File: src/rtl/glitch_scheduler.sv
// Fault-injection campaign scheduler: after a trigger, waits a programmed delay,
// then emits a train of glitch pulses on one of two registered injector enables.
module glitch_scheduler #(
    parameter int DELAY_W = 16,
    parameter int LEN_W   = 8
) (
    input  logic               clk,
    input  logic               reset,
    input  logic               cfg_valid,
    output logic               cfg_ready,
    input  logic [DELAY_W-1:0] cfg_delay,
    input  logic [LEN_W-1:0]   cfg_len,
    input  logic [LEN_W-1:0]   cfg_gap,
    input  logic [LEN_W-1:0]   cfg_count,
    input  logic               cfg_mode,
    input  logic               trigger,
    input  logic               abort,
    output logic               glitch_enable,
    output logic               glitch_enable_specific,
    output logic               busy,
    output logic               done,
    output logic [LEN_W-1:0]   pulse_idx,
    output logic [2:0]         fsm_state
);

    // Config handshake: a configuration is taken on any rising edge where
    // cfg_valid and cfg_ready are both high; cfg_ready is high only in IDLE.
    typedef enum logic [2:0] {
        IDLE   = 3'd0,
        ARMED  = 3'd1,
        DELAY  = 3'd2,
        GLITCH = 3'd3,
        GAP    = 3'd4
    } state_t;

    state_t             state;
    logic [DELAY_W-1:0] delay_q;
    logic [DELAY_W-1:0] delay_cnt;
    logic [LEN_W-1:0]   len_q;
    logic [LEN_W-1:0]   gap_q;
    logic [LEN_W-1:0]   count_q;
    logic [LEN_W-1:0]   len_cnt;
    logic               mode_q;
    logic [LEN_W-1:0]   pulse_next;

    assign pulse_next = pulse_idx + LEN_W'(1);
    assign cfg_ready  = (state == IDLE);
    assign busy       = (state != IDLE);
    assign fsm_state  = state;

    // Counters count down to zero and stop, so no field value can wrap.
    always_ff @(posedge clk or posedge reset) begin
        if (reset) begin
            state                  <= IDLE;
            delay_q                <= '0;
            delay_cnt              <= '0;
            len_q                  <= '0;
            gap_q                  <= '0;
            count_q                <= '0;
            len_cnt                <= '0;
            mode_q                 <= 1'b0;
            pulse_idx              <= '0;
            done                   <= 1'b0;
            glitch_enable          <= 1'b0;
            glitch_enable_specific <= 1'b0;
        end else begin
            done <= 1'b0;
            if (abort) begin
                state                  <= IDLE;
                glitch_enable          <= 1'b0;
                glitch_enable_specific <= 1'b0;
            end else begin
                case (state)
                    IDLE: begin
                        if (cfg_valid) begin
                            delay_q   <= cfg_delay;
                            len_q     <= (cfg_len == '0) ? LEN_W'(1) : cfg_len;
                            gap_q     <= cfg_gap;
                            count_q   <= (cfg_count == '0) ? LEN_W'(1) : cfg_count;
                            mode_q    <= cfg_mode;
                            pulse_idx <= '0;
                            state     <= ARMED;
                        end
                    end
                    ARMED: begin
                        if (trigger) begin
                            delay_cnt <= delay_q;
                            state     <= DELAY;
                        end
                    end
                    DELAY: begin
                        if (delay_cnt == '0) begin
                            state                  <= GLITCH;
                            len_cnt                <= len_q - LEN_W'(1);
                            glitch_enable          <= ~mode_q;
                            glitch_enable_specific <= mode_q;
                        end else begin
                            delay_cnt <= delay_cnt - DELAY_W'(1);
                        end
                    end
                    GLITCH: begin
                        if (len_cnt == '0) begin
                            pulse_idx <= pulse_next;
                            if (pulse_next == count_q) begin
                                state                  <= IDLE;
                                done                   <= 1'b1;
                                glitch_enable          <= 1'b0;
                                glitch_enable_specific <= 1'b0;
                            end else if (gap_q == '0) begin
                                // Zero gap: reload and keep the enable high.
                                len_cnt <= len_q - LEN_W'(1);
                            end else begin
                                state                  <= GAP;
                                len_cnt                <= gap_q - LEN_W'(1);
                                glitch_enable          <= 1'b0;
                                glitch_enable_specific <= 1'b0;
                            end
                        end else begin
                            len_cnt <= len_cnt - LEN_W'(1);
                        end
                    end
                    GAP: begin
                        if (len_cnt == '0) begin
                            state                  <= GLITCH;
                            len_cnt                <= len_q - LEN_W'(1);
                            glitch_enable          <= ~mode_q;
                            glitch_enable_specific <= mode_q;
                        end else begin
                            len_cnt <= len_cnt - LEN_W'(1);
                        end
                    end
                    default: begin
                        state                  <= IDLE;
                        glitch_enable          <= 1'b0;
                        glitch_enable_specific <= 1'b0;
                    end
                endcase
            end
        end
    end

endmodule

File: config.mk
export PLATFORM = asap7
export DESIGN_NAME = glitch_scheduler
export DESIGN_NICKNAME = d
export VERILOG_FILES = /design/src/rtl/glitch_scheduler.sv
export SDC_FILE = /design/constraint.sdc
export NUM_CORES = 1
export LEC_CHECK = 0
export BUFFER_PORTS_ARGS = -buffer_cell BUFx4_ASAP7_75t_R
export CAP_MARGIN = 30
export CORE_MARGIN = 1.2
export CORE_UTILIZATION = 45
export CORNER = BC
export CTS_BUF_LIST = BUFx4_ASAP7_75t_R BUFx8_ASAP7_75t_R
export DETAILED_ROUTE_END_ITERATION = 8
export GPL_ROUTABILITY_DRIVEN = 0
export PLACE_DENSITY = 0.73
export SYNTH_ARGS = -nofsm -noshare
export SYNTH_HDL_FRONTEND = slang
export SYNTH_SLANG_ARGS = --single-unit
File: constraint.sdc
# times in ps, capacitances in fF
create_clock -name clk -period 360 [get_ports clk]
set_input_delay 36 -clock clk [delete_from_list [all_inputs] [get_ports clk]]
set_output_delay 36 -clock clk [all_outputs]
set_load 2 [all_outputs]
==> results of run 1 <==
-- state kept, by name, summed over array words and instances (netlist names) --
name	cells
delay_q	16
len_cnt	8
gap_q	8
glitch_enable	1
len_q	8
pulse_idx	8
count_q	8
fsm_state	3
mode_q	1
done	1
glitch_enable_specific	1
delay_cnt	16
-- worst max-delay path, stage by stage, from the launching register on --
cell and delay (ps):
DFFASRHQNx1 59, OR5x1 54, OR3x2 35, AND3x1 15, OR5x1 41, OR3x1 44
OA211x2 42, OAI22x1 11
-- per-stage QoR --
step	hold WS (ps)	cell area, um2
after floorplan	37.0	74.5
after global placement	39.1	81.8
after detailed placement	39.3	81.8
after CTS	3.04	83.4
after global routing	1.03	83.4
final	4.95	83.4
-- cell families after synthesis --
kind of cell	count (synthesis)	share of synthesized area (%)
other	1	0.0615
DFF	79	42.1
xor gates and xnor gates	18	4.06
AOI/OAI and AO/OA	187	28.7
buffers and inverters	76	6.34
and+or+nand+nor	145	18.7
-- worst paths after layout --
check	from	end	slack (ps)	cells past startpoint
worst max-delay path	pulse_idx[3]	len_cnt[7]	40	7
worst min-delay path	cfg_delay[9]	delay_q[9]	5	2
worst max register to register	pulse_idx[3]	len_cnt[7]	40	7
worst min register to register	len_cnt[4]	len_cnt[4]	39	1
max in group asynchronous	reset	len_cnt[5]	258	3
min in group asynchronous	reset	gap_q[2]	18	2
-- cells in the mapped netlist (all sizes together) --
master | number | area (um2)
OAI22 | 15 | 2.19
AO31 | 1 | 0.233
INV | 45 | 1.97
XOR2 | 2 | 0.321
NAND3 | 1 | 0.160
OA33 | 1 | 0.146
XNOR2 | 16 | 2.57
AO21 | 39 | 3.41
AOI22 | 1 | 0.146
AO222 | 1 | 0.175
OR4 | 9 | 0.919
BUF | 31 | 2.54
AND3 | 30 | 2.62
AO22 | 3 | 0.394
AND4 | 6 | 0.612
AO32 | 5 | 0.583
NAND2 | 47 | 4.17
AOI21 | 24 | 2.80
OA211 | 6 | 0.700
TIEHI | 1 | 0.0437
OAI21 | 14 | 1.63
OA22 | 1 | 0.146
OA31 | 1 | 0.219
OR5 | 2 | 0.233
NOR2 | 7 | 0.612
DFFASRHQN | 79 | 29.9
AND2 | 15 | 1.31
OR2 | 11 | 0.962
NOR3 | 1 | 0.160
AND5 | 3 | 0.350
OR3 | 13 | 1.15
OA21 | 75 | 7.65
-- metal layers --
metal  wire length [um]  GRT usage (%)
M4                  102           1.74
M7                    0              0
M3                  674           14.6
M5                   64           3.23
M6                    0              0
M2                  528           17.3
-- placed cells by master (no fill, tap or decap), drive strengths merged, types with 2 or more instances in the layout --
cell,count
DFFASRHQN,79
OA21,75
NAND2,47
AND2,15
AND5,3
AOI21,24
INV,50
OR2,11
AO22,3
XOR2,2
AO32,5
AO21,39
AND3,30
TIEHI,79
OAI22,15
OR5,2
NOR2,7
AND4,6
OR4,9
BUF,83
OR3,13
XNOR2,16
OAI21,14
OA211,6
-- power by group --
| group | switching (W) | internal [W] | leakage, nW |
|---|---|---|---|
| Sequential | 0.000190 | 0.000549 | 9.35 |
| Clock | 0.000120 | 0.0000861 | 1.17 |
| Combinational | 0.000362 | 0.000483 | 32.7 |
| Total | 0.000673 | 0.00112 | 43.3 |
-- cell type report --
| type | instances | area share (%) |
|---|---|---|
| inverters | 45 | 2.38 |
| flip-flops and latches | 79 | 35.9 |
| well taps | 90 | 3.15 |
| multi-input cells | 350 | 43.9 |
| clock inverters | 5 | 0.454 |
| repair buffers | 72 | 8.67 |
| clock buffers | 11 | 1.43 |
| tie cells | 79 | 4.14 |
-- what timing repair did --
item                                   CTS  global route
gates resized for setup                  0             0
endpoints found under the hold margin    2             0
hold buffers                             1             0
==> metrics.cfg, run 1 <==
[floorplan]
rows=45
fp.dieH_um=15.0
dieWidth_um=15.0
pin_count=62
initial_core_util_pct=46.9
core_um2=152
dieArea_um2=224

[sta]
rsz0062_at_grt=no
setup_tns_ps=0
max_freq_ghz=3.13
setup_viol=0
worst_slack_ps=40.5
slew_viol_final=0
slew_headroom_pct=53.6
timing.final.crit_share_pct=88.8
worstMarginPinSlew_ps=149
skew_ps=3.17
finalCriticalPeriod_ps=320
hold_viol_final=0

[routing]
drt_iter0_drc=162
wire_per_inst_um=1.87
viasPerCell=6.85
first_pass_iters=3
vias=5010
routed_wl_um=1370
drc_errors=0
ant_nets=0

[clock_network]
cts_setup_buffers=0
cts_tree=done
numCtsBuffers=9
cts_buffer_depth=2
cts_root_buffer=BUFx4
clkTransAtPathRegs_ps=19
clk_latency_ps=48
htree_levels=3
cts_sinks=79

[layout]
drive_gt1_share_pct=34.6
seqCellArea_um2=29.9
postLayoutCoreUtil_pct=55.0
antenna_cells=0
nets=682
fin_cells=731
num-fill-cells=807
multi_input_area_um2=36.6
area_growth_pct=17.4

[place]
dp.cells=714
post-dp-hpwl_um=1030
port_buffers=61
pre_cts_ws_ps=46.0

[grt]
grt_pass1_vias=4602
grt_max_degree=44
grt_use_total_pct=7.53
grt_first_pass_wirelength_um=2220
grt_remaining_overflow=0

[logic_synthesis]
seq_area_frac_synth_pct=42.1
synth.distinct_cells=37
yosysWarningCount=1
synth_area_per_cell_um2=0.140
syn_inst=506
synth_seq_cells=79
synth_area_um2=71.1

[setup_path]
startpoint_type=flop
path_max_fanout=10
path_class=reg -> reg
crit_arrival_ps=354
worst-endpoint-required_ps=394
end_kind=flop

[run]
cap_violations=0

[power]
max-vdd-ir-drop_mv=3.76
power_w=0.00179
power_density_mw_per_mm2=21500
leakagePower_nw=43.3

[worst_hold_path]
min_path_type=in -> reg

[status]
status=complete, no violations

No activity file was read; power rests on OpenSTA's default activity.
==> inputs of run 2 (changes only) <==
--- a/config.mk
+++ b/config.mk
@@ -10,7 +10,6 @@
 export CORE_MARGIN = 1.2
 export CORE_UTILIZATION = 45
 export CORNER = BC
-export CTS_BUF_LIST = BUFx4_ASAP7_75t_R BUFx8_ASAP7_75t_R
 export DETAILED_ROUTE_END_ITERATION = 8
 export GPL_ROUTABILITY_DRIVEN = 0
 export PLACE_DENSITY = 0.73
==> metrics.cfg, run 2 (synthesis results as in run 1) <==
[status]
status=complete, no violations

[clock_network]
numCtsBuffers=9  ; unchanged
cts_buffer_depth=2  ; unchanged
ctsResizeCount=0  ; unchanged
ctsHoldBuffers=1  ; unchanged
htree_levels=3  ; unchanged
clkTransAtPathRegs_ps=19  ; about the same
cts_setup_buffers=0  ; unchanged
cts_root_buffer=BUFx4
cts_tree=done
clk_latency_ps=48  ; about the same
cts_sinks=79  ; unchanged

[layout]
fin_cells=731  ; unchanged
num-fill-cells=805  ; -0.25%
final_area_um2=83.6  ; +0.17%
antenna_cells=0  ; unchanged
top_regs=delay_cnt (16), delay_q (16)
area_growth_pct=17.6
nets=682  ; unchanged
layout_common_cells=79 x DFFASRHQNx1, 79 x TIEHIx1, 75 x OA21x2
drive_gt1_share_pct=34.6  ; unchanged

[routing]
viasPerCell=6.87  ; +0.30%
wire_per_inst_um=1.87  ; -0.22%
drc_errors=0  ; unchanged
vias=5025  ; +0.30%
routed_wl_um=1370  ; -0.22%
first_pass_iters=3  ; unchanged
ant_nets=0  ; unchanged
drt_iter0_drc=158  ; -2.5%

[power]
internal-power_w=0.00113  ; +1.3%
max-vdd-ir-drop_mv=3.94  ; +4.7%
swShare_pct=37.2  ; -0.35 points
pwr-share-seq_pct=41.0  ; -0.3 points
combPwrFrac_pct=46.8  ; -0.4 points
power_density_mw_per_mm2=21600  ; +0.58%
leakagePower_nw=43.4  ; +0.38%
p_sw_w=0.000671  ; -0.19%
p_clk_share_pct=12.2  ; +0.7 points
power_w=0.00181  ; +0.76%

[sta]
setup_tns_ps=0  ; unchanged
finalCriticalPeriod_ps=319  ; -0.0606 ps
hold_viol_final=0  ; unchanged
max_freq_ghz=3.13  ; about the same
slew_headroom_pct=53.6  ; +0.074 points
fin_hold_ws_ps=5.31  ; +0.356 ps
rsz0062_at_grt=no
slew_viol_final=0  ; unchanged
timing.final.crit_share_pct=88.7  ; about the same
setup_viol=0  ; unchanged
worstMarginPinSlew_ps=148  ; -0.238 ps
skew_ps=3.13  ; -0.0435 ps

[worst_hold_path]
min_path_type=in -> reg
min_from=cfg_delay[11]

[grt]
top_usage_layer=M2
grt_max_degree=44  ; unchanged
m2_usage_pct=17.3  ; about the same
use_m4_pct=1.74  ; unchanged
grt_use_total_pct=7.52  ; -0.0093 points
grt_remaining_overflow=0  ; unchanged
grt_first_pass_wirelength_um=2220  ; about the same
grt_pass1_vias=4607  ; +0.11%
grtUsagem3_pct=14.6  ; about the same

[setup_path]
cpPeakStageDelay_ps=59  ; about the same
end_kind=flop
path_max_fanout=10  ; unchanged
critPathBufInv=0  ; unchanged
r2r-start=pulse_idx[3]
cpMaxStageDelayCell=DFFASRHQNx1
r2r_setup_slack_ps=41  ; about the same
crit_path_end=len_cnt[7]
crit_family=simple AND/OR/NAND/NOR gates
startpoint_type=flop
crit_cells=7  ; unchanged
crit_start=pulse_idx[3]
path_class=reg -> reg
r2r-end=len_cnt[7]
r2r_cells=7  ; unchanged
cp_common_cell=OR5x1
worst-endpoint-required_ps=394  ; about the same
path_cells=OR5x1 > OR3x2 > AND3x1 > OR5x1 > OR3x1 > OA211x2 > OAI22x1
crit_arrival_ps=353  ; about the same

[floorplan]
fp.dieH_um=15.0  ; unchanged
dieArea_um2=224  ; unchanged
initial_core_util_pct=46.9  ; unchanged
pin_count=62  ; unchanged
rows=45  ; unchanged
core_um2=152  ; unchanged
dieWidth_um=15.0  ; unchanged

[place]
dp.cells=714  ; unchanged
port_buffers=61  ; unchanged
place_area_um2=81.8  ; unchanged
post-dp-hpwl_um=1030  ; unchanged

[run]
cap_violations=0  ; unchanged

run 2: cell count changes in the layout (fill, tap and decap cells not counted), sizes merged:
cell / before / now
BUF: 83 / 84
INV: 50 / 49
run 2: how the worst min path moves through the flow:
stage / end / slack (ps) / cells after the start
2_1_floorplan: len_cnt[4] / 37 / 1
3_3_place_gp: len_cnt[4] / 39 / 1
6_report: delay_q[11] / 5 / 2
4_1_cts: delay_q[9] / 3 / 2
3_5_place_dp: len_cnt[4] / 39 / 1
5_1_grt: delay_q[9] / 1 / 2
run 2: worst reg2reg max path, stage by stage, from the launching register on:
cell and delay (ps):
DFFASRHQNx1 59, OR5x1 55, OR3x2 36, AND3x1 15, OR5x1 41, OR3x1 44, OA211x2 44, OAI22x1 11
run 2: power groups by stage:
stage	Clock, W	Combinational [W]	Sequential [W]
after CTS	0.000224	0.000846	0.000739
after detailed placement	0	0.000843	0.000749
final	0.000220	0.000846	0.000740
after global routing	0.000234	0.000882	0.000752
after floorplan	0	0.000768	0.000706
after global placement	0	0.000832	0.000746
run 2: cell type report:
class	count	area [um2]	share of cell area, %
clock buffers	12	1.40	1.68
clock inverters	4	0.321	0.384
inverters	45	1.98	2.37
multi-input cells	350	36.6	43.8
flip-flops and latches	79	29.9	35.8
well taps	90	2.62	3.14
tie cells	79	3.46	4.14
repair buffers	72	7.23	8.65
run 2: metrics by stage:
step                util (%)  setup WS, ps
floorplan                  -          74.9
global placement        53.9          50.9
detailed placement      53.9          46.0
CTS                     55.1          43.5
global route            55.1          35.4
finish                  55.1          40.5
run 2: routing by layer:
metal,wire [um],up-vias,part of all wire (%)
M7,0,-,0
M6,0,0,0
M5,63,0,4.6
M4,103,54,7.5
M3,675,259,49
M2,524,2766,38
M1,-,1946,-
==> inputs of run 3 (changes only) <==
--- a/config.mk
+++ b/config.mk
@@ -5,6 +5,7 @@
 export SDC_FILE = /design/constraint.sdc
 export NUM_CORES = 1
 export LEC_CHECK = 0
+export ABC_AREA = 1
 export BUFFER_PORTS_ARGS = -buffer_cell BUFx4_ASAP7_75t_R
 export CAP_MARGIN = 30
 export CORE_MARGIN = 1.2
@@ -12,7 +13,8 @@
 export CORNER = BC
 export DETAILED_ROUTE_END_ITERATION = 8
 export GPL_ROUTABILITY_DRIVEN = 0
-export PLACE_DENSITY = 0.73
+export MAX_ROUTING_LAYER = M5
+export PLACE_DENSITY = 0.72
 export SYNTH_ARGS = -nofsm -noshare
 export SYNTH_HDL_FRONTEND = slang
 export SYNTH_SLANG_ARGS = --single-unit
==> constraint.sdc (replaced) <==
# times in ps, capacitances in fF
create_clock -name clk -period 390 [get_ports clk]
set_input_delay 39 -clock clk [delete_from_list [all_inputs] [get_ports clk]]
set_output_delay 39 -clock clk [all_outputs]
set_load 2 [all_outputs]
==> metrics.cfg, run 3 <==
[layout]
nets=763  ; +12%
top_regs=delay_cnt (16), delay_q (16)
fin_cells=817  ; +12%
layout_common_cells=79 x DFFASRHQNx1, 79 x TIEHIx1, 74 x NAND2x1
antenna_cells=0  ; unchanged
area_growth_pct=16.4
num-fill-cells=885  ; +9.9%
drive_gt1_share_pct=27.9  ; -6.8 points

[routing]
drc_errors=0  ; unchanged
ant_nets=0  ; unchanged
m3_length_um=712  ; +5.5%
vias=5298  ; +5.4%
routed_wl_um=1440  ; +5.3%
wl_m4_um=90  ; -13%
wl_m2_um=578  ; +10%
viasPerCell=6.48  ; -5.7%
first_pass_iters=2  ; -1
drt_iter0_drc=111  ; -30%
wire_per_inst_um=1.76  ; -5.8%

[grt]
grt_use_total_pct=9.82  ; +2.3 points
grt_remaining_overflow=0  ; unchanged
grt_pass1_vias=5063  ; +9.9%
grt_max_degree=49  ; +11%
grt_first_pass_wirelength_um=2430  ; +9.7%

[sta]
setup_tns_ps=0  ; unchanged
setup_viol=0  ; unchanged
timing.final.crit_share_pct=79.6  ; -9.2 points
skew_ps=2.95  ; -0.181 ps
max_freq_ghz=3.22  ; +2.9%
rsz0062_at_grt=no
worstMarginPinSlew_ps=151  ; +2.95 ps
hold_viol_final=0  ; unchanged
slew_headroom_pct=52.7  ; -0.92 points
slew_viol_final=0  ; unchanged
finalCriticalPeriod_ps=310  ; -9.11 ps

[logic_synthesis]
seq_area_frac_synth_pct=38.2  ; -3.9 points
synth_seq_cells=79  ; unchanged
synthArstFlopShare_pct=100  ; unchanged
synth_area_per_cell_um2=0.134  ; -4.6%
synth_top_area_cell=DFFASRHQNx1
synthFlopType=DFFASRHQNx1
ys_top_cells_by_count=79 x DFFASRHQNx1, 74 x NAND2x1, 66 x INVx1
yosysMostFrequentCell=DFFASRHQNx1
yosysWarningCount=1  ; unchanged
synth_area_um2=78.3  ; +10%
synthTopCellsByArea=DFFASRHQNx1 38%, NAND2x1 8.3%, NOR2x1 7.3%, OA21x2 7.0%, AO21x1 4.6%
syn_inst=584  ; +15%
synth.distinct_cells=32  ; -14%
synth_top_area_share_pct=38.2  ; -3.9 points

[run]
cap_violations=0  ; unchanged

[floorplan]
dieWidth_um=15.6  ; +4.2%
rows=48  ; +6.7%
dieArea_um2=243  ; +8.5%
core_um2=170  ; +12%
initial_core_util_pct=46.0  ; -0.86 points
pin_count=62  ; unchanged
fp.dieH_um=15.6  ; +4.2%

[clock_network]
numCtsBuffers=9  ; unchanged
cts_sinks=79  ; unchanged
cts_buffer_depth=2  ; unchanged
cts_root_buffer=BUFx4
cts_tree=done
clk_latency_ps=48  ; about the same
htree_levels=3  ; unchanged
clkTransAtPathRegs_ps=18  ; about the same

[place]
dp.cells=801  ; +12%
post-dp-hpwl_um=1110  ; +7.7%
port_buffers=61  ; unchanged

[power]
leakagePower_nw=48.0  ; +11%
max-vdd-ir-drop_mv=3.80  ; -3.5%
power_density_mw_per_mm2=19800  ; -8.2%

[status]
status=complete, no violations

[setup_path]
end_kind=flop
path_class=reg -> reg
startpoint_type=flop
worst-endpoint-required_ps=424  ; +30 ps
path_max_fanout=16  ; +6
crit_arrival_ps=345  ; -9 ps

[worst_hold_path]
min_path_type=in -> reg

-- run 3: routing by layer --
layer  vias to the layer above  part of all wire (%)  global-route usage [%]
M6                           0                     0                       -
M5                           0                   4.0                    2.81
M4                          48                   6.3                    1.64
M1                        2081                     -                       -
M2                        2958                    40                    17.7
M3                         211                    49                    14.8
M7                           -                     0                       -
-- run 3: final cells by class --
cell class | instances | area [um2] | share of cell area [%]
Tap cell | 96 | 2.80 | 3.07
Sequential cell | 79 | 29.9 | 32.9
Inverter | 74 | 3.37 | 3.69
Tie cell | 79 | 3.46 | 3.79
Clock buffer | 13 | 1.63 | 1.79
Multi-Input combinational cell | 407 | 43.0 | 47.1
Timing Repair Buffer | 67 | 6.85 | 7.52
Clock inverter | 2 | 0.146 | 0.160
-- run 3: stage by stage --
stage / power [W] / util (%) / setup slack, ps / hold slack, ps / area [um2]
finish: 0.00181 / 53.6 / 79.7 / 8.68 / 91.2
floorplan: 0.00151 / - / 120 / 40.5 / 81.7
global placement: 0.00159 / 52.5 / 91.2 / 43.5 / 89.3
detailed placement: 0.00160 / 52.5 / 84.5 / 44.5 / 89.3
global route: 0.00188 / 53.6 / 65.4 / 5.33 / 91.2
CTS: 0.00181 / 53.6 / 81.3 / 0.146 / 91.1
-- run 3: where the power goes --
group	internal, W	total [W]	leakage, nW	switching (W)
Sequential	0.000498	0.000675	9.32	0.000176
Clock	0.000107	0.000213	1.44	0.000106
Combinational	0.000472	0.000921	37.3	0.000449
Total	0.00108	0.00181	48.0	0.000731
-- run 3: what timing repair did --
item                      in CTS  in global routing
gates resized for setup        0                  0
hold buffers                   0                  1
setup buffers                  0                  0
hold endpoints to repair       0                  1
-- run 3: worst paths after layout --
check | startpoint | to | slack, ps | depth (start not counted)
worst max-delay path | pulse_idx[0] | len_cnt[3] | 80 | 12
worst min-delay path | cfg_delay[12] | delay_q[12] | 9 | 2
worst max register to register | pulse_idx[0] | len_cnt[3] | 80 | 12
worst min register to register | delay_cnt[9] | delay_cnt[9] | 45 | 1
max in group asynchronous | reset | gap_q[2] | 288 | 3
min in group asynchronous | reset | delay_q[12] | 27 | 2
-- run 3: kinds of logic after synthesis --
| kind of cell | synth area share, % |
|---|---|
| and+or+nand+nor | 27.7 |
| AOI/OAI and AO/OA | 22.4 |
| buffers and inverters | 6.85 |
| DFF | 38.2 |
| xor gates and xnor gates | 4.73 |
| other | 0.0559 |
-- run 3: critical path, cell delays in order, from the launching register on --
cell and delay (ps):
DFFASRHQNx1 70, NOR2x2 32, NAND3x2 27, OAI21x1 19, INVx2 14, OAI21x1 12, NAND2x2 13, NOR2x2 11
NAND2x2 15, NOR2x2 11, NOR2x2 36, NOR2x1 17, AOI21x1 12
